This run uses the IHP SG13G2 PDK with a modified .lib file. The gates' delay, capacitance and power values were changed, so the results differ from those of the original IHP SG13G2. The other PDK files (.lef, .gds, wire RC) are unchanged.

==> src/rtl/rewind_sequencer_pkg.sv <==
// Shared types for the mispredict rewind sequencer: ROB/physical tag widths and walk states.
package rewind_sequencer_pkg;
    localparam int DEF_WAY      = 2;
    localparam int DEF_ROB_SIZE = 8;
    localparam int ROB_IDX_W    = $clog2(DEF_ROB_SIZE);
    localparam int PHY_REG_W    = 6;

    typedef logic [ROB_IDX_W-1:0] rob_idx_t;
    typedef logic [PHY_REG_W-1:0] phy_reg_idx_t;

    typedef enum logic [1:0] {IDLE, WALK, DONE} rewind_state_e;
endpackage

==> src/rtl/rewind_sequencer_if.sv <==
// Bundle between the rewind sequencer and its surroundings (ROB, map table, freelist, dispatch).
interface rewind_sequencer_if
    import rewind_sequencer_pkg::*;
#(
    parameter int WAY      = DEF_WAY,
    parameter int ROB_SIZE = DEF_ROB_SIZE
) ();
    localparam int IDX_W = $clog2(ROB_SIZE);
    localparam int CNT_W = $clog2(WAY + 1);

    logic                             squash_valid;
    logic [IDX_W-1:0]                 squash_rob_idx;
    logic [IDX_W-1:0]                 rob_head;
    logic [IDX_W-1:0]                 rob_tail;
    logic [WAY-1:0][IDX_W-1:0]        rob_rd_idx;
    logic [WAY-1:0]                   rob_rd_has_dest;
    logic [WAY-1:0][PHY_REG_W-1:0]    rob_rd_T;
    logic [WAY-1:0][PHY_REG_W-1:0]    rob_rd_Told;
    logic [CNT_W-1:0]                 rewind_num;
    logic [WAY-1:0][PHY_REG_W-1:0]    rewind_T;
    logic [WAY-1:0][PHY_REG_W-1:0]    rewind_Told;
    logic [CNT_W-1:0]                 free_num;
    logic [WAY-1:0][PHY_REG_W-1:0]    free_tag;
    logic                             dispatch_stall;
    logic                             tail_set_valid;
    logic [IDX_W-1:0]                 tail_set_idx;

    modport master (
        input  squash_valid, squash_rob_idx, rob_head, rob_tail,
               rob_rd_has_dest, rob_rd_T, rob_rd_Told,
        output rob_rd_idx, rewind_num, rewind_T, rewind_Told, free_num, free_tag,
               dispatch_stall, tail_set_valid, tail_set_idx
    );

    modport slave (
        output squash_valid, squash_rob_idx, rob_head, rob_tail,
               rob_rd_has_dest, rob_rd_T, rob_rd_Told,
        input  rob_rd_idx, rewind_num, rewind_T, rewind_Told, free_num, free_tag,
               dispatch_stall, tail_set_valid, tail_set_idx
    );
endinterface

==> src/rtl/rewind_sequencer_compactor.sv <==
// Order-preserving packing of WAY (valid, T, Told) lanes into a dense prefix plus a count.
module rewind_sequencer_compactor #(
    parameter int WAY   = 2,
    parameter int TAG_W = 6,
    parameter int CNT_W = $clog2(WAY + 1)
) (
    input  logic [WAY-1:0]             in_vld,
    input  logic [WAY-1:0][TAG_W-1:0]  in_t,
    input  logic [WAY-1:0][TAG_W-1:0]  in_told,
    output logic [CNT_W-1:0]           out_num,
    output logic [WAY-1:0][TAG_W-1:0]  out_t,
    output logic [WAY-1:0][TAG_W-1:0]  out_told
);
    logic [WAY-1:0][CNT_W-1:0] pre;

    always_comb begin
        pre[0] = '0;
        for (int i = 1; i < WAY; i++) begin
            pre[i] = pre[i-1] + CNT_W'(in_vld[i-1]);
        end
        out_num = pre[WAY-1] + CNT_W'(in_vld[WAY-1]);
    end

    // A valid input lane lands on the output lane equal to its prefix count.
    always_comb begin
        out_t    = '0;
        out_told = '0;
        for (int j = 0; j < WAY; j++) begin
            for (int i = 0; i < WAY; i++) begin
                if (in_vld[i] && pre[i] == CNT_W'(j)) begin
                    out_t[j]    = in_t[i];
                    out_told[j] = in_told[i];
                end
            end
        end
    end
endmodule

==> src/rtl/rewind_sequencer.sv <==
// Mispredict recovery: walks the ROB youngest-first from tail to the branch, replaying
// (T, Told) pairs to the map table and freelist, then publishes the restored tail.
module rewind_sequencer
    import rewind_sequencer_pkg::*;
#(
    parameter int WAY      = DEF_WAY,
    parameter int ROB_SIZE = DEF_ROB_SIZE
) (
    input  logic                clock,
    input  logic                reset,
    rewind_sequencer_if.master  bus
);
    localparam int IDX_W = $clog2(ROB_SIZE);
    localparam int CNT_W = $clog2(WAY + 1);

    typedef logic [IDX_W-1:0] idx_t;
    localparam idx_t WAY_I = idx_t'(WAY);

    rewind_state_e state_q, state_d;
    idx_t          cursor_q, cursor_d;
    idx_t          stop_q, stop_d;
    idx_t          remain_q, remain_d;
    logic          pend_q, pend_d;
    idx_t          pend_idx_q, pend_idx_d;

    idx_t                             n;
    idx_t                             sq_idx;
    logic [WAY-1:0]                   lane_vld;
    logic [WAY-1:0][IDX_W-1:0]        rd_idx;
    logic                             tail_set_valid;
    idx_t                             tail_set_idx;
    logic [CNT_W-1:0]                 rw_num;
    logic [WAY-1:0][PHY_REG_W-1:0]    rw_t;
    logic [WAY-1:0][PHY_REG_W-1:0]    rw_told;

    // Age relative to the ROB head; smaller means older.
    function automatic idx_t age(input idx_t x, input idx_t head);
        return x - head;
    endfunction

    always_comb begin
        state_d        = state_q;
        cursor_d       = cursor_q;
        stop_d         = stop_q;
        remain_d       = remain_q;
        pend_d         = pend_q;
        pend_idx_d     = pend_idx_q;
        n              = '0;
        lane_vld       = '0;
        rd_idx         = '0;
        tail_set_valid = 1'b0;
        tail_set_idx   = '0;

        // A squash deferred from DONE competes with a fresh one; the older branch wins.
        sq_idx = bus.squash_rob_idx;
        if (pend_q && (!bus.squash_valid ||
                       age(pend_idx_q, bus.rob_head) < age(bus.squash_rob_idx, bus.rob_head)))
            sq_idx = pend_idx_q;

        case (state_q)
            IDLE: begin
                pend_d = 1'b0;
                if (bus.squash_valid || pend_q) begin
                    stop_d   = sq_idx + idx_t'(1);
                    cursor_d = bus.rob_tail - idx_t'(1);
                    remain_d = bus.rob_tail - stop_d;
                    state_d  = (remain_d != '0) ? WALK : DONE;
                end
            end
            WALK: begin
                n = (remain_q < WAY_I) ? remain_q : WAY_I;
                for (int i = 0; i < WAY; i++) begin
                    if (idx_t'(i) < n) begin
                        rd_idx[i]   = cursor_q - idx_t'(i);
                        lane_vld[i] = bus.rob_rd_has_dest[i];
                    end
                end
                cursor_d = cursor_q - n;
                remain_d = remain_q - n;
                state_d  = (remain_q == n) ? DONE : WALK;
                // An older branch pulls the stop point back; this cycle's lanes still issue.
                if (bus.squash_valid &&
                    age(bus.squash_rob_idx, bus.rob_head) < age(stop_q - idx_t'(1), bus.rob_head)) begin
                    stop_d   = bus.squash_rob_idx + idx_t'(1);
                    remain_d = cursor_d + idx_t'(1) - stop_d;
                    state_d  = (remain_d != '0) ? WALK : DONE;
                end
            end
            DONE: begin
                tail_set_valid = 1'b1;
                tail_set_idx   = stop_q;
                state_d        = IDLE;
                if (bus.squash_valid) begin
                    pend_d     = 1'b1;
                    pend_idx_d = bus.squash_rob_idx;
                end
            end
            default: state_d = IDLE;
        endcase
    end

    always_ff @(posedge clock or negedge reset) begin
        if (!reset) begin
            state_q    <= IDLE;
            cursor_q   <= '0;
            stop_q     <= '0;
            remain_q   <= '0;
            pend_q     <= 1'b0;
            pend_idx_q <= '0;
        end else begin
            state_q    <= state_d;
            cursor_q   <= cursor_d;
            stop_q     <= stop_d;
            remain_q   <= remain_d;
            pend_q     <= pend_d;
            pend_idx_q <= pend_idx_d;
        end
    end

    rewind_sequencer_compactor #(
        .WAY   (WAY),
        .TAG_W (PHY_REG_W),
        .CNT_W (CNT_W)
    ) u_compactor (
        .in_vld   (lane_vld),
        .in_t     (bus.rob_rd_T),
        .in_told  (bus.rob_rd_Told),
        .out_num  (rw_num),
        .out_t    (rw_t),
        .out_told (rw_told)
    );

    assign bus.rob_rd_idx     = rd_idx;
    assign bus.rewind_num     = rw_num;
    assign bus.rewind_T       = rw_t;
    assign bus.rewind_Told    = rw_told;
    assign bus.free_num       = rw_num;
    assign bus.free_tag       = rw_t;
    assign bus.dispatch_stall = (state_q != IDLE);
    assign bus.tail_set_valid = tail_set_valid;
    assign bus.tail_set_idx   = tail_set_idx;
endmodule
==> src/flat_wrapper.sv <==
// flat-port wrapper written by rule: the top's interface ports become plain ports
module rewind_sequencer_flat import rewind_sequencer_pkg::*;
#(
    parameter int WAY      = DEF_WAY,
    parameter int ROB_SIZE = DEF_ROB_SIZE
)
  (clock, reset, bus_squash_valid, bus_squash_rob_idx, bus_rob_head, bus_rob_tail, bus_rob_rd_has_dest, bus_rob_rd_T, bus_rob_rd_Told, bus_rob_rd_idx, bus_rewind_num, bus_rewind_T, bus_rewind_Told, bus_free_num, bus_free_tag, bus_dispatch_stall, bus_tail_set_valid, bus_tail_set_idx);
  rewind_sequencer_if #(.WAY(WAY), .ROB_SIZE(ROB_SIZE)) bus_i ();
  input  logic clock;
  input  logic reset;
  input wire logic [$bits(bus_i.squash_valid)-1:0] bus_squash_valid;
  input wire logic [$bits(bus_i.squash_rob_idx)-1:0] bus_squash_rob_idx;
  input wire logic [$bits(bus_i.rob_head)-1:0] bus_rob_head;
  input wire logic [$bits(bus_i.rob_tail)-1:0] bus_rob_tail;
  input wire logic [$bits(bus_i.rob_rd_has_dest)-1:0] bus_rob_rd_has_dest;
  input wire logic [$bits(bus_i.rob_rd_T)-1:0] bus_rob_rd_T;
  input wire logic [$bits(bus_i.rob_rd_Told)-1:0] bus_rob_rd_Told;
  output wire logic [$bits(bus_i.rob_rd_idx)-1:0] bus_rob_rd_idx;
  output wire logic [$bits(bus_i.rewind_num)-1:0] bus_rewind_num;
  output wire logic [$bits(bus_i.rewind_T)-1:0] bus_rewind_T;
  output wire logic [$bits(bus_i.rewind_Told)-1:0] bus_rewind_Told;
  output wire logic [$bits(bus_i.free_num)-1:0] bus_free_num;
  output wire logic [$bits(bus_i.free_tag)-1:0] bus_free_tag;
  output wire logic [$bits(bus_i.dispatch_stall)-1:0] bus_dispatch_stall;
  output wire logic [$bits(bus_i.tail_set_valid)-1:0] bus_tail_set_valid;
  output wire logic [$bits(bus_i.tail_set_idx)-1:0] bus_tail_set_idx;
  assign bus_i.squash_valid = bus_squash_valid;
  assign bus_i.squash_rob_idx = bus_squash_rob_idx;
  assign bus_i.rob_head = bus_rob_head;
  assign bus_i.rob_tail = bus_rob_tail;
  assign bus_i.rob_rd_has_dest = bus_rob_rd_has_dest;
  assign bus_i.rob_rd_T = bus_rob_rd_T;
  assign bus_i.rob_rd_Told = bus_rob_rd_Told;
  assign bus_rob_rd_idx = bus_i.rob_rd_idx;
  assign bus_rewind_num = bus_i.rewind_num;
  assign bus_rewind_T = bus_i.rewind_T;
  assign bus_rewind_Told = bus_i.rewind_Told;
  assign bus_free_num = bus_i.free_num;
  assign bus_free_tag = bus_i.free_tag;
  assign bus_dispatch_stall = bus_i.dispatch_stall;
  assign bus_tail_set_valid = bus_i.tail_set_valid;
  assign bus_tail_set_idx = bus_i.tail_set_idx;
  rewind_sequencer #(.WAY(WAY), .ROB_SIZE(ROB_SIZE)) u_core (.clock(clock), .reset(reset), .bus(bus_i));
endmodule
==> config.mk <==
export PLATFORM = ihp-sg13g2
export DESIGN_NAME = rewind_sequencer_flat
export DESIGN_NICKNAME = d
export VERILOG_FILES = /design/src/rtl/rewind_sequencer_pkg.sv /design/src/rtl/rewind_sequencer_if.sv /design/src/rtl/rewind_sequencer_compactor.sv /design/src/rtl/rewind_sequencer.sv /design/src/flat_wrapper.sv
export SDC_FILE = /design/constraint.sdc
export NUM_CORES = 1
export LEC_CHECK = 0
export ABC_CLOCK_PERIOD_IN_PS = 3100
export BUFFER_PORTS_ARGS = -buffer_cell sg13g2_buf_2
export CAP_MARGIN = 20
export CORE_ASPECT_RATIO = 0.9
export CORE_MARGIN = 25
export CORE_UTILIZATION = 56
export CTS_CLUSTER_SIZE = 8
export DETAILED_ROUTE_END_ITERATION = 7
export GPL_TIMING_DRIVEN = 0
export HOLD_SLACK_MARGIN = 0.05
export LIB_FILES = /design/modified/sg13g2_stdcell_typ_1p20V_25C.lib
export PLACE_DENSITY = 0.95
export SLEW_MARGIN = 15
export SYNTH_ARGS = -nofsm -noshare
export SYNTH_HDL_FRONTEND = slang
export SYNTH_SLANG_ARGS = --single-unit
==> constraint.sdc <==
create_clock -name clock -period 3.1 [get_ports clock]
set_clock_uncertainty 0.2 [all_clocks]
set_input_delay 0.465 -clock clock [delete_from_list [all_inputs] [get_ports clock]]
set_output_delay 0.465 -clock clock [all_outputs]
set_load 0.005 [all_outputs]
==> ihp-sg13g2_excerpts/config.mk <==
# Some lines of ihp-sg13g2/config.mk
# The design's config.mk overrides what is set with ?=.
export DONT_USE_CELLS += \
sg13g2_lgcp_1 \
sg13g2_sighold \
sg13g2_slgcp_1 \
sg13g2_dfrbp_2
export IO_PLACER_V ?= Metal2
export IO_PLACER_H ?= Metal3
export CORE_MARGIN ?= 17.5
export PLACE_DENSITY ?= 0.65
export MIN_ROUTING_LAYER    ?= Metal2
export MAX_ROUTING_LAYER    ?= Metal5
==> ihp-sg13g2_excerpts/tech.lef <==
# Some lines of ihp-sg13g2/lef/sg13g2_tech.lef
LAYER Metal1
  TYPE ROUTING ;
  DIRECTION HORIZONTAL ;
  PITCH 0.42 ;
  WIDTH 0.16 ;
END Metal1
LAYER Metal2
  TYPE ROUTING ;
  DIRECTION VERTICAL ;
  PITCH 0.48 ;
  WIDTH 0.20 ;
END Metal2
LAYER Metal3
  TYPE ROUTING ;
  DIRECTION HORIZONTAL ;
  PITCH 0.42 ;
  WIDTH 0.20 ;
END Metal3
LAYER Metal4
  TYPE ROUTING ;
  DIRECTION VERTICAL ;
  PITCH 0.48 ;
  WIDTH 0.20 ;
END Metal4
LAYER Metal5
  TYPE ROUTING ;
  DIRECTION HORIZONTAL ;
  PITCH 0.42 ;
  WIDTH 0.20 ;
END Metal5
# Some lines of ihp-sg13g2/lef/sg13g2_stdcell.lef
SITE CoreSite
  CLASS CORE ;
  SIZE 0.48 BY 3.78 ;
END CoreSite
==> ihp-sg13g2_excerpts/setRC.tcl <==
# Some lines of ihp-sg13g2/setRC.tcl
# Resistance in kohm and capacitance in pF, per um of wire. Final timing uses extracted values instead.
set_layer_rc -layer Metal2 -resistance 2.53519E-03 -capacitance 1.69121E-04
set_layer_rc -layer Metal3 -resistance 1.54329E-03 -capacitance 1.82832E-04
set_layer_rc -layer Metal4 -resistance 6.31424E-04 -capacitance 1.66454E-04
set_layer_rc -layer Metal5 -resistance 6.84051E-04 -capacitance 8.57431E-05
set_wire_rc -signal -resistance 2.07259E-03 -capacitance 1.73072E-04
set_wire_rc -clock -resistance 2.48603E-03 -capacitance 1.44812E-04
==> ihp-sg13g2_excerpts/modified/cells.lib <==
/* Modified .lib (not the original IHP SG13G2 values) */
/* An excerpt, not the whole library; the values are the modified ones that the flow read. Cells:
   for some kinds of gate, the type with the most instances after synthesis (run 1). It also covers
   part of the worst setup path after layout (run 1). Some of that path's arcs have their delay
   table, with only the index points near the path's slews and loads. Of an arc's conditions, only
   those that set its delay on the path are kept. Further tables are examples, with their first few
   index points only. Other cells, attributes and tables are omitted. */
/* /design/modified/sg13g2_stdcell_typ_1p20V_25C.lib (modified) */
library (sg13g2_stdcell_typ_1p20V_25C) {
  delay_model : table_lookup;
  capacitive_load_unit (1,pf);
  leakage_power_unit : "1pW";
  time_unit : "1ns";
  voltage_unit : "1V";
  input_threshold_pct_fall : 50;
  input_threshold_pct_rise : 50;
  nom_voltage : 1.2;
  output_threshold_pct_fall : 50;
  output_threshold_pct_rise : 50;
  slew_lower_threshold_pct_fall : 20;
  slew_lower_threshold_pct_rise : 20;
  slew_upper_threshold_pct_fall : 80;
  slew_upper_threshold_pct_rise : 80;
  power_lut_template (POWER_7x7ds1) {
    variable_1 : input_transition_time;
    variable_2 : total_output_net_capacitance;
  }
  lu_table_template (TIMING_DELAY_7x7ds1) {
    variable_1 : input_net_transition;
    variable_2 : total_output_net_capacitance;
  }
  power_lut_template (passive_POWER_7x1ds1) {
    variable_1 : input_transition_time;
  }
  cell (sg13g2_a221oi_1) {
    area : 14.5152;
    pin (Y) {
      direction : "output";
      function : "!((A1*A2)+(B1*B2)+C1)";
      max_capacitance : 0.3;
      timing () {
        related_pin : "B1";
        timing_sense : negative_unate;
        timing_type : combinational;
        when : "(A1 * !A2 * B2 * !C1)";
        cell_rise (TIMING_DELAY_7x7ds1) {
          index_1 ("0.0186, 0.0966, 0.174");
          index_2 ("0.001, 0.0234");
          values ( \
            "0.0687136, 0.213287", \
            "0.0879156, 0.234684", \
            "0.101942, 0.25338" \
          );
        }
      }
    }
    pin (A1) {
      direction : "input";
      capacitance : 0.00296655;
    }
    pin (A2) {
      direction : "input";
      capacitance : 0.00300247;
    }
    pin (B1) {
      direction : "input";
      capacitance : 0.00292453;
    }
    pin (B2) {
      direction : "input";
      capacitance : 0.00302059;
    }
    pin (C1) {
      direction : "input";
      capacitance : 0.0028559;
    }
  }
  cell (sg13g2_a22oi_1) {
    area : 10.8486;
    cell_leakage_power : 104.149;
    pin (Y) {
      direction : "output";
      function : "!((A1*A2)+(B1*B2))";
      max_capacitance : 0.3;
      internal_power () {
        related_pin : "B2";
        rise_power (POWER_7x7ds1) {
          index_1 ("0.0186, 0.0966");
          index_2 ("0.001, 0.0234, 0.039");
          values ( \
            "0.00290148, 0.00317546, 0.00316223", \
            "0.00260456, 0.00292192, 0.00298967" \
          );
        }
      }
    }
    pin (A1) {
      direction : "input";
      capacitance : 0.00310361;
    }
    pin (A2) {
      direction : "input";
      capacitance : 0.00309569;
    }
    pin (B1) {
      direction : "input";
      capacitance : 0.00303787;
    }
    pin (B2) {
      direction : "input";
      capacitance : 0.00301539;
    }
  }
  cell (sg13g2_and2_1) {
    area : 9.072;
    cell_leakage_power : 67.4289;
    pin (X) {
      direction : "output";
      function : "(A*B)";
      max_capacitance : 0.3;
      timing () {
        related_pin : "B";
        timing_sense : positive_unate;
        timing_type : combinational;
        cell_fall (TIMING_DELAY_7x7ds1) {
          index_1 ("0.0186, 0.0966");
          index_2 ("0.001, 0.0234");
          values ( \
            "0.0405536, 0.0778569", \
            "0.0642615, 0.102311" \
          );
        }
      }
      internal_power () {
        related_pin : "B";
        rise_power (POWER_7x7ds1) {
          index_1 ("0.0186, 0.0966, 0.174");
          index_2 ("0.001, 0.0234");
          values ( \
            "0.00810521, 0.00852266", \
            "0.00784949, 0.00822319", \
            "0.00780291, 0.00811442" \
          );
        }
      }
    }
    pin (A) {
      direction : "input";
      capacitance : 0.00203405;
    }
    pin (B) {
      direction : "input";
      capacitance : 0.0020289;
    }
  }
  cell (sg13g2_buf_1) {
    area : 7.2576;
    cell_leakage_power : 77.2219;
    pin (X) {
      direction : "output";
      function : "A";
      max_capacitance : 0.3;
      timing () {
        related_pin : "A";
        timing_sense : positive_unate;
        timing_type : combinational;
        cell_rise (TIMING_DELAY_7x7ds1) {
          index_1 ("0.0186, 0.0966, 0.174");
          index_2 ("0.0234, 0.039, 0.0648, 0.108");
          values ( \
            "0.0645764, 0.088979, 0.129259, 0.196543", \
            "0.0835677, 0.10801, 0.148226, 0.215613", \
            "0.0956362, 0.120032, 0.160316, 0.227613" \
          );
        }
      }
    }
    pin (A) {
      direction : "input";
      capacitance : 0.00264817;
    }
  }
  cell (sg13g2_dfrbpq_1) {
    area : 48.9888;
    cell_leakage_power : 239.943;
    pin (Q) {
      direction : "output";
      function : "IQ";
      max_capacitance : 0.3;
      timing () {
        related_pin : "CLK";
        timing_sense : non_unate;
        timing_type : rising_edge;
        cell_rise (TIMING_DELAY_7x7ds1) {
          index_1 ("0.0186, 0.0966");
          index_2 ("0.001, 0.0234, 0.039");
          values ( \
            "0.157875, 0.223772, 0.267521", \
            "0.195822, 0.262299, 0.306165" \
          );
        }
      }
    }
    pin (CLK) {
      direction : "input";
      capacitance : 0.00324053;
      internal_power () {
        rise_power (passive_POWER_7x1ds1) {
          index_1 ("0.0186, 0.0966");
          values ( \
            "0.0161283, 0.0155643" \
          );
        }
      }
    }
    pin (D) {
      direction : "input";
      capacitance : 0.00166096;
    }
    pin (RESET_B) {
      direction : "input";
      capacitance : 0.00595139;
    }
    ff (IQ,IQN) {
      clear : "RESET_B'";
      clocked_on : "CLK";
      next_state : "D";
    }
  }
  cell (sg13g2_inv_1) {
    area : 5.4432;
    cell_leakage_power : 42.2121;
    pin (Y) {
      direction : "output";
      function : "!(A)";
      max_capacitance : 0.3;
      timing () {
        related_pin : "A";
        timing_sense : negative_unate;
        timing_type : combinational;
        cell_rise (TIMING_DELAY_7x7ds1) {
          index_1 ("0.0186, 0.0966");
          index_2 ("0.001, 0.0234");
          values ( \
            "0.0117219, 0.0483912", \
            "0.022705, 0.072606" \
          );
        }
      }
    }
    pin (A) {
      direction : "input";
      capacitance : 0.00309685;
    }
  }
  cell (sg13g2_mux2_1) {
    area : 18.144;
    cell_leakage_power : 108.389;
    pin (X) {
      direction : "output";
      function : "(!S*A0)+(S*A1)";
      max_capacitance : 0.3;
      timing () {
        related_pin : "A0";
        timing_sense : positive_unate;
        timing_type : combinational;
        cell_rise (TIMING_DELAY_7x7ds1) {
          index_1 ("0.0186, 0.0966");
          index_2 ("0.001, 0.0234, 0.039");
          values ( \
            "0.0458799, 0.0868911, 0.112669", \
            "0.0665036, 0.107708, 0.133542" \
          );
        }
      }
    }
    pin (A0) {
      direction : "input";
      capacitance : 0.0030308;
    }
    pin (A1) {
      direction : "input";
      capacitance : 0.00314422;
    }
    pin (S) {
      direction : "input";
      capacitance : 0.00550484;
    }
  }
  cell (sg13g2_nand2_1) {
    area : 7.2576;
    cell_leakage_power : 38.1854;
    pin (Y) {
      direction : "output";
      function : "!(A*B)";
      max_capacitance : 0.3;
    }
    pin (A) {
      direction : "input";
      capacitance : 0.00251076;
    }
    pin (B) {
      direction : "input";
      capacitance : 0.00259096;
    }
  }
  cell (sg13g2_nand4_1) {
    area : 10.8864;
    pin (Y) {
      direction : "output";
      function : "!(A*B*C*D)";
      max_capacitance : 0.3;
      timing () {
        related_pin : "C";
        timing_sense : negative_unate;
        timing_type : combinational;
        cell_fall (TIMING_DELAY_7x7ds1) {
          index_1 ("0.174, 0.3294");
          index_2 ("0.001, 0.0234");
          values ( \
            "0.125218, 0.319433", \
            "0.152222, 0.367191" \
          );
        }
      }
    }
    pin (A) {
      direction : "input";
      capacitance : 0.0024978;
    }
    pin (B) {
      direction : "input";
      capacitance : 0.002619;
    }
    pin (C) {
      direction : "input";
      capacitance : 0.00263529;
    }
    pin (D) {
      direction : "input";
      capacitance : 0.00260943;
    }
  }
  cell (sg13g2_nor2_1) {
    area : 7.2576;
    cell_leakage_power : 63.8511;
    pin (Y) {
      direction : "output";
      function : "!(A+B)";
      max_capacitance : 0.3;
      timing () {
        related_pin : "A";
        timing_sense : negative_unate;
        timing_type : combinational;
        cell_rise (TIMING_DELAY_7x7ds1) {
          index_1 ("0.0186, 0.0966, 0.174");
          index_2 ("0.001, 0.0234");
          values ( \
            "0.0251687, 0.10375", \
            "0.0393664, 0.122424", \
            "0.0470808, 0.138718" \
          );
        }
      }
    }
    pin (A) {
      direction : "input";
      capacitance : 0.00249336;
    }
    pin (B) {
      direction : "input";
      capacitance : 0.00239363;
    }
  }
  cell (sg13g2_o21ai_1) {
    area : 9.072;
    cell_leakage_power : 64.5864;
    pin (Y) {
      direction : "output";
      function : "!((A1+A2)*B1)";
      max_capacitance : 0.3;
      timing () {
        related_pin : "A1";
        timing_sense : negative_unate;
        timing_type : combinational;
        cell_rise (TIMING_DELAY_7x7ds1) {
          index_1 ("0.0186, 0.0966");
          index_2 ("0.001, 0.0234");
          values ( \
            "0.0414417, 0.138649", \
            "0.0591159, 0.15874" \
          );
        }
      }
    }
    pin (A1) {
      direction : "input";
      capacitance : 0.00293325;
    }
    pin (A2) {
      direction : "input";
      capacitance : 0.00290632;
    }
    pin (B1) {
      direction : "input";
      capacitance : 0.00279238;
    }
  }
  cell (sg13g2_or2_1) {
    area : 9.072;
    cell_leakage_power : 73.5328;
    pin (X) {
      direction : "output";
      function : "(A+B)";
      max_capacitance : 0.3;
    }
    pin (A) {
      direction : "input";
      capacitance : 0.00227125;
    }
    pin (B) {
      direction : "input";
      capacitance : 0.00211335;
    }
  }
  cell (sg13g2_or4_1) {
    area : 14.5152;
    pin (X) {
      direction : "output";
      function : "(A+B+C+D)";
      max_capacitance : 0.3;
      timing () {
        related_pin : "C";
        timing_sense : positive_unate;
        timing_type : combinational;
        cell_rise (TIMING_DELAY_7x7ds1) {
          index_1 ("0.0186, 0.0966");
          index_2 ("0.001, 0.0234, 0.039");
          values ( \
            "0.0613168, 0.126342, 0.1687", \
            "0.0996859, 0.165384, 0.207761" \
          );
        }
      }
    }
    pin (A) {
      direction : "input";
      capacitance : 0.00238082;
    }
    pin (B) {
      direction : "input";
      capacitance : 0.00229738;
    }
    pin (C) {
      direction : "input";
      capacitance : 0.00226724;
    }
    pin (D) {
      direction : "input";
      capacitance : 0.00219171;
    }
  }
  cell (sg13g2_xor2_1) {
    area : 14.5152;
    cell_leakage_power : 158.943;
    pin (X) {
      direction : "output";
      function : "(A^B)";
      max_capacitance : 0.3;
      timing () {
        related_pin : "A";
        timing_sense : non_unate;
        timing_type : combinational;
        cell_rise (TIMING_DELAY_7x7ds1) {
          index_1 ("0.0186, 0.0966");
          index_2 ("0.001, 0.0234, 0.039");
          values ( \
            "0.038172, 0.123934, 0.182671", \
            "0.0567707, 0.145449, 0.204378" \
          );
        }
      }
    }
    pin (A) {
      direction : "input";
      capacitance : 0.00505584;
    }
    pin (B) {
      direction : "input";
      capacitance : 0.00451934;
    }
  }
}
The following results are with the modified .lib, not the original.
=== Yosys cells after proc, flatten, opt, wreduce, memory -nomap -nowiden ===
Index checks and enable logic that the tools add are counted.

* Word-level logic and storage cells: 81
* Register bits after elaboration: 15
* Bits of input ports: 38

* $add $sub $neg: 14
* Order comparisons: 5
* Eq/ne operators: 6
* Reduce and logical (&&, ||, !) cells: 18
* Mux-type cells: 32

{| class="wikitable"
|+ Operators by type and width
! kind !! count
|-
| $mux W6 || 7
|-
| $mux W3 || 10
|-
| $sub A3 B3 Y3 || 7
|-
| $pmux W3 S2 || 3
|-
| $mux W2 || 6
|-
| $add A3 B1 Y3 const B || 3
|-
| $sub A3 B1 Y3 const B || 3
|-
| $lt A1 B3 Y1 const A || 2
|-
| $lt A3 B3 Y1 || 2
|-
| $reduce_and A2 Y1 || 3
|-
| $reduce_bool A2 Y1 || 3
|-
| $reduce_bool A3 Y1 || 2
|-
| $logic_and A1 B1 Y1 || 4
|-
| $logic_not A2 Y1 || 2
|-
| $mux W1 || 4
|-
| $ne A2 B1 Y1 const B || 2
|-
| $pmux W2 S2 || 1
|-
| $eq A3 B3 Y1 || 1
|-
| $lt A3 B2 Y1 const B || 1
|-
| $reduce_and A3 Y1 || 1
|-
| $add A1 B1 Y2 || 1
|-
| $eq A2 B1 Y1 const B || 1
|-
| $eq A2 B2 Y1 const B || 1
|-
| $logic_or A1 B1 Y1 || 2
|-
| other kinds (3) || 3
|}

=== Depth between registers and ports, before layout ===
Gate-level depths: netlist (run 1).

* Word-level depth: 11
* Depth in mapped cells: 10

=== Cells and area by module ===
A second synthesis (run 1) with hierarchy kept.

* Cells, all modules: 294
* Area total of the unflattened synthesis: 3508.9 µm²

{| class="wikitable"
|+ By module, submodules not included
! module !! cells an instance !! times used !! area each (µm²)
|-
| rewind_sequencer || 241 || 1 || 3077.0
|-
| rewind_sequencer_compactor || 53 || 1 || 431.8
|}

=== Least setup slack after synthesis (run 1) ===
No wires, ideal clock.

* Path kind: input-to-reg
* Start: input bus_rob_head[1]
* End: register u_core.remain_q[2]
* Buffers on the path: 1
* Cell stages on the path: 10
* Slack: 1369 ps
* Data arrival time: 1408 ps
* Cells stage by stage: buf_8 nand3b_1 o21ai_1 a221oi_1 nand4_1 or2_1 nand3_1 a21oi_1 or4_1 nand4_1

* Longest elaborated chain between the ends: 9

{| class="wikitable"
|+ Ends and longest elaborated chain
! element !! line !! source
|-
| start, declared || flat_wrapper.sv:13 || <nowiki>input wire logic [$bits(bus_i.rob_head)-1:0] bus_rob_head;</nowiki>
|-
| $sub A3 B3 Y3 || rewind_sequencer.sv:38 || <nowiki>return x - head;</nowiki>
|-
| $lt A3 B3 Y1 || rewind_sequencer.sv:57 || <nowiki>age(pend_idx_q, bus.rob_head) < age(bus.squash_rob_idx, bus.rob_head)))</nowiki>
|-
| $logic_or A1 B1 Y1 || rewind_sequencer.sv:56 || <nowiki>if (pend_q && (!bus.squash_valid ||</nowiki>
|-
| $logic_and A1 B1 Y1 || rewind_sequencer.sv:56 ||
|-
| $mux W3 || rewind_sequencer.sv:56 ||
|-
| $add A3 B1 Y3 || rewind_sequencer.sv:64 || <nowiki>stop_d = sq_idx + idx_t'(1);</nowiki>
|-
| $sub A3 B3 Y3 || rewind_sequencer.sv:66 || <nowiki>remain_d = bus.rob_tail - stop_d;</nowiki>
|-
| $mux W3 || rewind_sequencer.sv:63 || <nowiki>if (bus.squash_valid || pend_q) begin</nowiki>
|-
| $pmux W3 S2 (*) || rewind_sequencer.sv:60 || <nowiki>case (state_q)</nowiki>
|-
| end signal, assigned || rewind_sequencer.sv:114 || <nowiki>remain_q <= remain_d;</nowiki>
|-
| end, declared || rewind_sequencer.sv:22 || <nowiki>idx_t remain_q, remain_d;</nowiki>
|}

Every way passes the cells marked *; elsewhere a longest branch is shown, timed or not. The select of a mux whose other input is x is not followed.
A chain may end at the register's enable or synchronous reset.

=== Worst setup path after layout (run 1) ===
* Start: input bus_squash_rob_idx[0]
* End: register u_core.remain_q[2]

* Longest elaborated chain between the ends: 9

{| class="wikitable"
|+ Ends and longest elaborated chain
! element !! line !! source
|-
| start, declared || flat_wrapper.sv:12 || <nowiki>input wire logic [$bits(bus_i.squash_rob_idx)-1:0] bus_squash_rob_idx;</nowiki>
|-
| $sub A3 B3 Y3 || rewind_sequencer.sv:38 ||
|-
| $lt A3 B3 Y1 || rewind_sequencer.sv:57 ||
|-
| $logic_or A1 B1 Y1 || rewind_sequencer.sv:56 ||
|-
| $logic_and A1 B1 Y1 || rewind_sequencer.sv:56 ||
|-
| $mux W3 || rewind_sequencer.sv:56 ||
|-
| $add A3 B1 Y3 || rewind_sequencer.sv:64 ||
|-
| $sub A3 B3 Y3 || rewind_sequencer.sv:66 ||
|-
| $mux W3 || rewind_sequencer.sv:63 ||
|-
| $pmux W3 S2 (*) || rewind_sequencer.sv:60 ||
|}

Marks and branches as above.

=== Use of the excerpt's cells after synthesis (run 1) ===
{| class="wikitable"
|+ Instances and area
! library cell !! count !! area of all instances (µm²)
|-
| inv_1 || 26 || 141.5
|-
| and2_1 || 25 || 226.8
|-
| o21ai_1 || 25 || 226.8
|-
| a22oi_1 || 22 || 238.7
|-
| buf_1 || 20 || 145.2
|-
| nand2_1 || 20 || 145.2
|-
| nor2_1 || 20 || 145.2
|-
| dfrbpq_1 || 15 || 734.8
|-
| xor2_1 || 12 || 174.2
|-
| mux2_1 || 11 || 199.6
|-
| a221oi_1 || 7 || 101.6
|-
| or2_1 || 5 || 45.4
|-
| nand4_1 || 3 || 32.7
|-
| or4_1 || 2 || 29.0
|-
| other types (18) || 77 || 863.7
|-
| all cells || 290 || 3450.2
|}

=== Worst setup path after layout (run 1), arc by arc ===
With extracted wires. A load is pins plus wire; the timer also models wire resistance, so a delay can differ from the table's value at that load.

* Path kind: input-to-reg
* Input arrival: 0.4650 ns

{| class="wikitable"
|+ Arc by arc
! library cell !! pins !! transitions !! wire delay to the input (ns) !! slew at the input (ns) !! fanout !! output load (pF) !! cell delay (ns) !! output arrival (ns)
|-
| buf_2 || A->X || rise->rise || 0.0000 || 0.0001 || 2 || 0.0074 || 0.0319 || 0.4970
|-
| buf_4 || A->X || rise->rise || 0.0000 || 0.0145 || 3 || 0.0220 || 0.0479 || 0.5449
|-
| buf_1 || A->X || rise->rise || 0.0003 || 0.0211 || 8 || 0.0457 || 0.0997 || 0.6449
|-
| nand2b_2 || B->Y || rise->fall || 0.0005 || 0.1070 || 2 || 0.0068 || 0.0672 || 0.7126
|-
| and2_1 || B->X || fall->fall || 0.0000 || 0.0483 || 1 || 0.0035 || 0.0537 || 0.7663
|-
| a221oi_1 || B1->Y || fall->rise || 0.0000 || 0.0150 || 4 || 0.0176 || 0.1749 || 0.9413
|-
| nand4_1 || C->Y || rise->fall || 0.0003 || 0.1990 || 3 || 0.0144 || 0.2479 || 1.1895
|-
| a22oi_1 || B2->Y || fall->rise || 0.0002 || 0.2004 || 1 || 0.0040 || 0.0867 || 1.2764
|-
| nand3_1 || C->Y || rise->fall || 0.0000 || 0.0676 || 5 || 0.0238 || 0.2186 || 1.4950
|-
| a21oi_1 || A1->Y || fall->rise || 0.0005 || 0.2162 || 1 || 0.0043 || 0.0828 || 1.5783
|-
| or4_1 || C->X || rise->rise || 0.0000 || 0.0532 || 1 || 0.0034 || 0.0854 || 1.6637
|-
| nand4_1 || D->Y || rise->fall || 0.0000 || 0.0289 || 1 || 0.0070 || 0.1365 || 1.8002
|}

* Data arrival time: 1.8003 ns
* Data required time: 2.8527 ns
* Slack: 1.0524 ns

The following results are with the modified .lib, not the original.
==> results by group, run 1 <==
Status
  – Status: complete, no violations

Critical path
  – Worst Setup End Kind: flip-flop
  – Req. time, crit path: 2.85 ns
  – Critical Path AT: 1.80 ns
  – CP cell instances: buf_2 > buf_4 > buf_1 > nand2b_2 > and2_1 > a221oi_1 > nand4_1 > a22oi_1 > nand3_1 > a21oi_1 > or4_1 > nand4_1
  – R2r worst-path depth: 9
  – CP Buf/Inv Count: 3
  – Crit-path max FO: 8
  – Most frequent CP cell: nand4_1
  – Top delay family on crit path: simple AND/OR/NAND/NOR gates
  – CP max stage cell: nand4_1
  – Max incr delay on CP: 0.25 ns
  – Critical path depth: 12
  – Setup Crit Path Kind: input pin to flip-flop
  – Critical Path Start Type: input pin

Routing
  – Routed wire per std cell: 26.3 microns
  – Antenna-violating nets left: 0
  – Drt via density: 6.23
  – Drt total wl: 10400 microns
  – First-iteration detailed-routing DRC count: 153
  – DRC Markers: 0
  – DRT Pass-1 Iters: 4
  – Via Count: 2449

Logic synthesis
  – Mapped Cells: 290
  – Share of the synthesized area in the top cell type: 21.3%
  – Post-Syn Area: 3450 sq um
  – Leading post-synthesis cells by cell area: dfrbpq_1, a22oi_1, and2_1
  – Net Count, Synth: 328
  – Synth unique cells: 32
  – YS warnings: 1
  – Register area share after synthesis: 21.3%
  – Yosys reg bits: 15
  – Syn_area_per_cell: 11.9 sq um
  – Synth area leader: dfrbpq_1

Global routing
  – Largest net degree at the start of global routing: 9
  – Total GRT Usage: 8.43%
  – Number of global-route vias before repair: 2307
  – GRT Residual Overflow: 0
  – Antenna violations before repair: 0
  – First-pass GRT wire length: 15700 microns

Floorplan
  – Die Ht: 124 microns
  – Die width: 133 microns
  – IO Count: 89
  – Row count: 19
  – Core Area: 5890 sq um
  – N_taps: 0
  – Die ar.: 16500 sq um
  – Initial Utilization: 58.5%

Timing
  – RSZ-0062 raised after global routing: no
  – Hold Vio Cnt, Final: 0
  – Minimum clock period: 2.05 ns
  – Slew margin rel.: 90.6%
  – Max-fanout violation count: 0
  – Post-route setup slack: 1.05 ns
  – Final Max Tran Viols: 0
  – Worst Tran Pin Value: 0.237 ns
  – Setup-failing EPs final: 0
  – Achievable frequency: 488 MHz
  – Setup TNS: 0 ns
  – Tcrit/Tclk final: 66.1%

Power and ir drop
  – Clock Power Share: 7.3%
  – Internal: 0.00108 W
  – P_sw: 0.000635 W
  – Combinational power share: 54.2%
  – P_leak: 94.3 nW
  – Maximum VDD drop: 4940 uV
  – Sequential power share: 38.6%
  – Design Power: 0.00172 W
  – Net Sw Frac: 37.0%
  – PwrDens: 391 nW/um^2

Clocking
  – Clock Latency Late Sink: 0.10 ns
  – CTS Buf Count: 5
  – Bufs on Longest Clock Path: 2
  – Root buffer cell: buf_4
  – Sink Count: 15
  – CTS tree: done
  – H-tree depth reported by CTS: 2
  – Hold_buf cts: 0
  – Setup bufs post-CTS: 0
  – Reg clk slew, reported paths: 0.02 ns
  – Post_cts resized: 0

Final layout
  – # diodes: 0
  – Post-Layout Cell Count: 393
  – Nets: 432
  – Area grow syn2layout: 27.2%
  – Fillers: 278
  – Layout cell share with drive strength beyond 1: 25.4%

Place
  – HPWL after DPL: 8820 microns
  – RD Place Congestion: 0.612
  – Placed instance count: 387
  – Dpl ws: 1.02 ns
  – Port Buf Inserts: 87

Worst hold path
  – Min-Delay Path Class: flip-flop to flip-flop
  – Hold depth: 2

Run
  – Max-Cap Viols: 0
## power by group through the flow
stage,combinational [W],clock (W),sequential (W)
detailed placement,0.000908,0,0.000664
global route,0.00102,0.000137,0.000672
global placement,0.000856,0,0.000664
floorplan,0.000609,0,0.000641
finish,0.000929,0.000124,0.000661
CTS,0.000918,0.000128,0.000661
## logic make-up (layout without fill, tap and decap cells)
| kind of cell | Yosys count | count (layout) | share of synthesized area (%) |
|---|---|---|---|
| AOI/OAI and AO/OA | 75 | 75 | 22.6 |
| muxes | 12 | 12 | 6.36 |
| buffers and inverters | 49 | 152 | 9.68 |
| xor gates and xnor gates | 23 | 23 | 9.68 |
| DFF | 15 | 15 | 21.3 |
| and+or+nand+nor | 116 | 116 | 30.4 |
## area by class of cell
cell class | count | area (sq um) | area share (%)
flip-flops and latches | 15 | 735 | 16.7
clock inverters | 1 | 5.44 | 0.124
plain buffers | 23 | 192 | 4.38
inverters | 26 | 142 | 3.22
repair buffers | 97 | 862 | 19.6
clock buffers | 5 | 72.6 | 1.65
multi-input cells | 226 | 2380 | 54.3
## cell usage in the layout, fill, tap and decap left out, types with 8 or more instances in the layout
master     n
buf_2     88
buf_1     30
inv_1     27
o21ai_1   25
and2_1    25
a22oi_1   22
nor2_1    20
nand2_1   20
a21oi_1   15
dfrbpq_1  15
xor2_1    12
xnor2_1   11
mux2_1    11
nor2b_1    8
## tightest hold or removal path, stage by stage (launching register included)
cell and delay (ns):
dfrbpq_1 0.19, nand2_1 0.04, o21ai_1 0.02
## per-stage QoR
stage / area (sq um) / util, % / hold slack [ns]
global placement: 4240 / 71.9 / 0.0828
finish: 4390 / 74.5 / 0.0885
CTS: 4390 / 74.5 / 0.0971
floorplan: 3450 / - / 0.0598
detailed placement: 4310 / 73.2 / 0.0914
global route: 4390 / 74.5 / 0.106
## state kept, by name, summed over array words and instances, names as in the netlist
register and flops:
u_core.cursor_q 3, u_core.remain_q 3, u_core.pend_idx_q 3, u_core.stop_q 3
u_core.pend_q 1, u_core.state_q 2
## final timing paths
check / slack, ns / startpoint / end
worst max-delay path: 1.05 / bus_squash_rob_idx[0] / u_core.remain_q[2]
worst max register to register: 1.29 / u_core.pend_idx_q[0] / u_core.remain_q[2]
worst min register to register: 0.09 / u_core.stop_q[2] / u_core.stop_q[2]
max in group asynchronous: 2.22 / reset / u_core.pend_q
worst min-delay path: 0.09 / u_core.stop_q[2] / u_core.stop_q[2]
min in group asynchronous: 0.44 / reset / u_core.cursor_q[2]
## metal layers
| layer | up-vias | global-route usage (%) | part of all wire [%] | wire (microns) |
|---|---|---|---|---|
| Metal3 | 126 | 12.4 | 41 | 4280 |
| Metal2 | 1108 | 22.4 | 53 | 5530 |
| Metal1 | 1209 | - | - | - |
| Metal4 | 6 | 0 | 4.9 | 503 |
| Metal5 | - | 0 | 0.39 | 40 |
## synth_stat cells
master	n
xor2_1	12
or3_1	4
nand2_1	20
dfrbpq_1	15
a22oi_1	22
nand2b_1	4
buf_1	20
a221oi_1	7
nand2b_2	2
nand3_1	7
o21ai_1	25
inv_1	26
nor2_2	2
nand3b_1	3
mux2_1	11
a21o_1	6
nor3_1	7
nor2b_1	8
buf_2	1
nor4_1	2
nand4_1	3
and2_1	25
a21oi_1	15
buf_8	1
nor2_1	20
xnor2_1	11
and4_1	1
mux2_2	1
buf_4	1
or4_1	2
and3_1	1
or2_1	5
Power figures use the tool's default switching activity.
==> run 2: changes to the inputs <==
--- a/config.mk
+++ b/config.mk
@@ -5,18 +5,18 @@
 export SDC_FILE = /design/constraint.sdc
 export NUM_CORES = 1
 export LEC_CHECK = 0
-export ABC_CLOCK_PERIOD_IN_PS = 3100
+export ABC_CLOCK_PERIOD_IN_PS = 1800
 export BUFFER_PORTS_ARGS = -buffer_cell sg13g2_buf_2
 export CAP_MARGIN = 20
 export CORE_ASPECT_RATIO = 0.9
 export CORE_MARGIN = 25
-export CORE_UTILIZATION = 56
+export CORE_UTILIZATION = 47
 export CTS_CLUSTER_SIZE = 8
 export DETAILED_ROUTE_END_ITERATION = 7
 export GPL_TIMING_DRIVEN = 0
 export HOLD_SLACK_MARGIN = 0.05
 export LIB_FILES = /design/modified/sg13g2_stdcell_typ_1p20V_25C.lib
-export PLACE_DENSITY = 0.95
+export PLACE_DENSITY = 0.89
 export SLEW_MARGIN = 15
 export SYNTH_ARGS = -nofsm -noshare
 export SYNTH_HDL_FRONTEND = slang
==> constraint.sdc (replaced) <==
create_clock -name clock -period 1.8 [get_ports clock]
set_clock_uncertainty 0.2 [all_clocks]
set_input_delay 0.27 -clock clock [delete_from_list [all_inputs] [get_ports clock]]
set_output_delay 0.27 -clock clock [all_outputs]
set_load 0.005 [all_outputs]
The following results are with the modified .lib, not the original.
==> run 2 against run 1 <==
Via count is 1.8% lower. Global-route usage is 0.89 points lower. Sequential cell count stayed put. Count of clock-buffer cells in the layout stayed put. Hold slack hardly changed. Die area is 12% higher. Critical endpoint unchanged. Largest power group unchanged.
==> results by group, run 2 (synthesized netlist as in run 1, its figures left out) <==
Floorplan
  – Core Area: 7130 sq um
  – Die Ht: 131 microns
  – Die ar.: 18400 sq um
  – Row count: 21
  – Initial Utilization: 48.4%
  – N_taps: 0
  – Die width: 140 microns
  – IO Count: 89

Timing
  – Final Max Tran Viols: 0
  – Setup-failing EPs final: 0
  – Slew margin rel.: 89.8%
  – Post-route setup slack: 0.174 ns
  – Hold Vio Cnt, Final: 0
  – Tcrit/Tclk final: 90.4%
  – RSZ-0062 raised after global routing: no
  – Minimum clock period: 1.63 ns
  – Achievable frequency: 615 MHz
  – Setup TNS: 0 ns
  – Worst Tran Pin Value: 0.255 ns
  – Max-fanout violation count: 0

Global routing
  – GRT Residual Overflow: 0
  – Metal3 GRT Util: 10.7%
  – GRT Metal4 Usage: 0.223%
  – Gr busiest metal: Metal2
  – Largest net degree at the start of global routing: 9
  – Number of global-route vias before repair: 2263
  – First-pass GRT wire length: 15600 microns
  – Metal2 Use GR: 20.4%
  – Antenna violations before repair: 0
  – Total GRT Usage: 7.54%

Clocking
  – Reg clk slew, reported paths: 0.02 ns
  – CTS tree: done
  – Root buffer cell: buf_4
  – Sink Count: 15
  – CTS Buf Count: 5
  – H-tree depth reported by CTS: 2
  – Clock Latency Late Sink: 0.11 ns
  – Bufs on Longest Clock Path: 2

Place
  – Placed instance count: 387
  – HPWL after DPL: 8740 microns
  – RD Place Congestion: 0.555
  – Placed cell areas: 4310 sq um
  – Dpl ws: -0.0272 ns
  – Port Buf Inserts: 87

Critical path
  – CP max stage cell: nor4_2
  – Crit-path max FO: 8
  – Critical Path Start Type: input pin
  – R2r worst-path depth: 10
  – Critical Path AT: 1.39 ns
  – Critical path depth: 14
  – Setup Crit Path Kind: input pin to flip-flop
  – CP cell instances: buf_2 > buf_4 > buf_1 > nand2b_2 > and2_1 > a221oi_1 > buf_2 > buf_1 > a221oi_1 > nor4_2 > mux2_1 > xnor2_1 > or4_1 > nand4_1
  – Worst Setup End Kind: flip-flop
  – Top delay family on crit path: simple AND/OR/NAND/NOR gates
  – Max incr delay on CP: 0.14 ns
  – CP Buf/Inv Count: 5
  – Req. time, crit path: 1.56 ns

Final layout
  – Nets: 437
  – Layout cell share with drive strength beyond 1: 25.9%
  – Most frequent cells in the layout: buf_2, buf_1, inv_1
  – Area grow syn2layout: 28.7%
  – Post-Layout Cell Count: 398
  – Final instance area: 4440 sq um
  – Commonest non-fill, non-tap cell in the layout: buf_2
  – # diodes: 0

Routing
  – DRT Pass-1 Iters: 4
  – DR WL Metal4: 345 microns
  – Drt via density: 6.05
  – Via Count: 2406
  – Drt total wl: 10400 microns
  – DRT Metal2 WL: 6010 microns
  – DRC Markers: 0
  – First-iteration detailed-routing DRC count: 192
  – Metal3 WL: 4000 microns
  – Antenna-violating nets left: 0
  – Routed wire per std cell: 26.0 microns

Power and ir drop
  – P_leak: 151 nW
  – PwrDens: 675 nW/um^2
  – Maximum VDD drop: 6410 uV

Worst hold path
  – Min-Delay Path Class: flip-flop to flip-flop
  – Hold depth: 2

Run
  – Max-Cap Viols: 0

Status
  – Status: complete, no violations
## run 2: cell count changes in the layout (fill, tap and decap cells not counted), sizes merged
cell  previous run  this run
buf            125       130
## run 2: per-stage QoR
step	util, %	total power, W	hold WS [ns]
floorplan	-	0.00215	0.0598
detailed placement	60.5	0.00270	0.0863
CTS	61.6	0.00293	0.0916
global route	62.3	0.00320	0.112
finish	62.3	0.00300	0.0889
global placement	59.5	0.00262	0.0847
## run 2: final cells by class
cell class | instances | area, sq um
fill | 404 | 2680
clock buffer | 5 | 72.6
sequential | 15 | 735
buffer | 23 | 192
multi-input combinational | 226 | 2390
timing repair buffer | 102 | 902
clock inverter | 1 | 5.44
inverter | 26 | 142
## run 2: repair_timing
action,CTS,global route
setup endpoints to repair,0,4
setup buffers,0,5
resized for setup,0,1
hold buffers,0,0
endpoints found under the hold margin,0,0
## run 2: report_power, final
group	switching, W	internal, W	total (W)
clock network	0.0000979	0.000121	0.000219
registers	0.000137	0.00100	0.00114
logic	0.000875	0.000764	0.00164
total	0.00111	0.00189	0.00300
## run 2: worst paths after layout
| path | start | end | slack, ns |
|---|---|---|---|
| max in group asynchronous | reset | u_core.pend_idx_q[2] | 0.97 |
| min in group asynchronous | reset | u_core.remain_q[1] | 0.26 |
| setup / recovery | bus_squash_rob_idx[0] | u_core.remain_q[2] | 0.17 |
| setup reg to reg | u_core.pend_idx_q[1] | u_core.state_q[0] | 0.21 |
| hold reg to reg | u_core.stop_q[2] | u_core.stop_q[2] | 0.09 |
| hold / removal | u_core.stop_q[2] | u_core.stop_q[2] | 0.09 |
## run 2: metal layers
layer   vias up  part of all wire [%]
Metal1     1217                     -
Metal2     1111                    58
Metal3       78                    39
Metal4        0                   3.3
Metal5        -                     0
## run 2: tightest hold or removal path, cell delays in order (launching register included)
cell	delay [ns]
dfrbpq_1	0.19
nand2_1	0.04
o21ai_1	0.02
==> run 3: changes to the inputs <==
--- a/config.mk
+++ b/config.mk
@@ -20,4 +20,5 @@
 export SLEW_MARGIN = 15
 export SYNTH_ARGS = -nofsm -noshare
 export SYNTH_HDL_FRONTEND = slang
+export SYNTH_HIERARCHICAL = 1
 export SYNTH_SLANG_ARGS = --single-unit
The following results are with the modified .lib, not the original.
==> run 3 against run 2 <==
Sequential cell count unchanged. Global-route usage down 0.36 points. Sequential share of layout area shrank 0.23 points. Sequential power is essentially flat. Final area up 1.7%. Clock power down 5%. Cell count increased by 1.8%. Setup slack lost 0.013 ns. Maximum frequency shrank 0.78%. Critical path type is now flip-flop to primary output. Critical endpoint is now bus_rewind_T[9].
==> results by group, run 3 <==
Timing
  – RSZ-0062 raised after global routing: no
  – Minimum clock period: 1.64 ns
  – Tcrit/Tclk final: 91.1%
  – WHS: 0.0836 ns
  – Slew margin rel.: 92.2%
  – Max-fanout violation count: 0
  – Hold Vio Cnt, Final: 0
  – Final Max Tran Viols: 0
  – Setup-failing EPs final: 0
  – Setup TNS: 0 ns
  – Worst Tran Pin Value: 0.195 ns
  – Achievable frequency: 610 MHz
  – Post-route setup slack: 0.161 ns

Global routing
  – GRT Residual Overflow: 0
  – GRT Metal4 Usage: 0%
  – Antenna violations before repair: 0
  – Gr busiest metal: Metal2
  – Largest net degree at the start of global routing: 9
  – Number of global-route vias before repair: 2255
  – Metal2 Use GR: 18.0%
  – Total GRT Usage: 7.18%
  – First-pass GRT wire length: 15200 microns
  – Metal3 GRT Util: 11.4%

Final layout
  – Commonest non-fill, non-tap cell in the layout: buf_2
  – Most frequent cells in the layout: buf_2, buf_1, nand2_1
  – Nets: 444
  – # diodes: 0
  – Area grow syn2layout: 28.7%
  – Final instance area: 4520 sq um
  – Layout cell share with drive strength beyond 1: 25.7%

Clocking
  – Root buffer cell: buf_4
  – Reg clk slew, reported paths: 0.02 ns
  – CTS Buf Count: 5
  – H-tree depth reported by CTS: 2
  – Sink Count: 15
  – Bufs on Longest Clock Path: 2
  – Hold_buf cts: 0
  – CTS tree: done
  – Clock Latency Late Sink: 0.10 ns

Critical path
  – Crit-path max FO: 8
  – Req. time, crit path: 1.33 ns
  – Setup Crit Path Kind: flip-flop to primary output
  – Worst Setup End Kind: primary output
  – Critical Path Start Type: flip-flop
  – Critical Path AT: 1.17 ns
  – Flop2flop setup slack: 0.22 ns

Routing
  – Antenna-violating nets left: 0
  – DRT Pass-1 Iters: 4
  – First-iteration detailed-routing DRC count: 179
  – Drt total wl: 10000 microns
  – DRC Markers: 0
  – Drt via density: 5.66
  – Routed wire per std cell: 24.7 microns
  – Via Count: 2293

Power and ir drop
  – PwrDens: 666 nW/um^2
  – P_leak: 148 nW
  – Maximum VDD drop: 6960 uV

Floorplan
  – Die width: 141 microns
  – Initial Utilization: 49.0%
  – IO Count: 89
  – N_taps: 0
  – Die ar.: 18600 sq um
  – Row count: 21
  – Die Ht: 132 microns
  – Core Area: 7160 sq um

Logic synthesis
  – Share of the synthesized area in the top cell type: 20.9%
  – Post-Syn Area: 3510 sq um
  – Synth top cells by count: nand2_1, o21ai_1, nor2_1
  – Top-count cell post-synth: nand2_1
  – Syn_area_per_cell: 11.9 sq um
  – Yosys reg bits: 15
  – Leading post-synthesis cells by cell area: dfrbpq_1, mux2_1, o21ai_1
  – Mapped Cells: 294
  – Net Count, Synth: 332
  – Top FF cell, synth: dfrbpq_1
  – Synth unique cells: 32
  – Register area share after synthesis: 20.9%
  – Synth area leader: dfrbpq_1
  – YS warnings: 5

Place
  – HPWL after DPL: 8610 microns
  – RD Place Congestion: 0.612
  – Dpl ws: 0.193 ns
  – Port Buf Inserts: 88
  – Placed cell areas: 4430 sq um

Worst hold path
  – Min-Delay Path Class: flip-flop to flip-flop

Status
  – Status: complete, no violations

Run
  – Max-Cap Viols: 0
## run 3: critical path, stage by stage, from the launching register on
cell      delay (ns)
dfrbpq_1        0.21
nand2b_1        0.10
buf_1           0.05
buf_1           0.08
a21oi_2         0.07
and2_1          0.09
buf_1           0.08
and2_1          0.08
buf_2           0.04
buf_1           0.05
buf_1           0.08
and2_1          0.07
buf_1           0.04
buf_2           0.04
## run 3: kinds of logic after synthesis
kind of cell / after synthesis / synth area share, %
and+or+nand+nor: 136 / 34.5
AOI/OAI and AO/OA: 54 / 14.9
buffers and inverters: 45 / 9.77
xor gates and xnor gates: 28 / 11.6
muxes: 16 / 8.27
DFF: 15 / 20.9
## run 3: path summary, 6_finish.rpt
| check | from | end | cells past startpoint |
|---|---|---|---|
| max reg2reg | u_core/pend_idx_q[0] | u_core/state_q[1] | 11 |
| min reg2reg | u_core/remain_q[0] | u_core/remain_q[0] | 2 |
| min in group asynchronous | reset | u_core/cursor_q[1] | 2 |
| min | u_core/remain_q[0] | u_core/remain_q[0] | 2 |
| max in group asynchronous | reset | u_core/remain_q[2] | 3 |
| max | u_core/state_q[1] | bus_rewind_T[9] | 13 |
## run 3: power by group
part | switching (W) | internal, W | total (W)
Combinational | 0.000838 | 0.000837 | 0.00167
Sequential | 0.000121 | 0.00100 | 0.00112
Clock | 0.0000866 | 0.000120 | 0.000207
## run 3: cell type report
type	instances	area, sq um
Multi-Input combinational cell	234	2440
Buffer	26	240
Inverter	19	103
Timing Repair Buffer	105	922
Sequential cell	15	737
Fill cell	419	2650
Clock inverter	1	5.44
Clock buffer	5	72.6
## run 3: timing repair
action                                  4_1_cts  5_1_grt
endpoints found under the hold margin         0        0
endpoints found under the setup margin        0       12
gates resized for setup                       0        2
setup buffers                                 0        0
## run 3: metal layers
metal | share of wire, % | up-vias | wire, microns
Metal1 | - | 1204 | -
Metal4 | 2.9 | 0 | 289
Metal3 | 44 | 65 | 4380
Metal2 | 53 | 1024 | 5340
Metal5 | 0 | - | 0
## run 3: through the flow
| step | total power, W | cells | utilization, % |
|---|---|---|---|
| after floorplan | 0.00222 | 294 | - |
| after global placement | 0.00266 | 382 | 60.1 |
| after detailed placement | 0.00277 | 399 | 61.9 |
| after CTS | 0.00299 | 405 | 62.9 |
| after global routing | 0.00322 | 405 | 63.0 |
| final | 0.00301 | 405 | 63.0 |
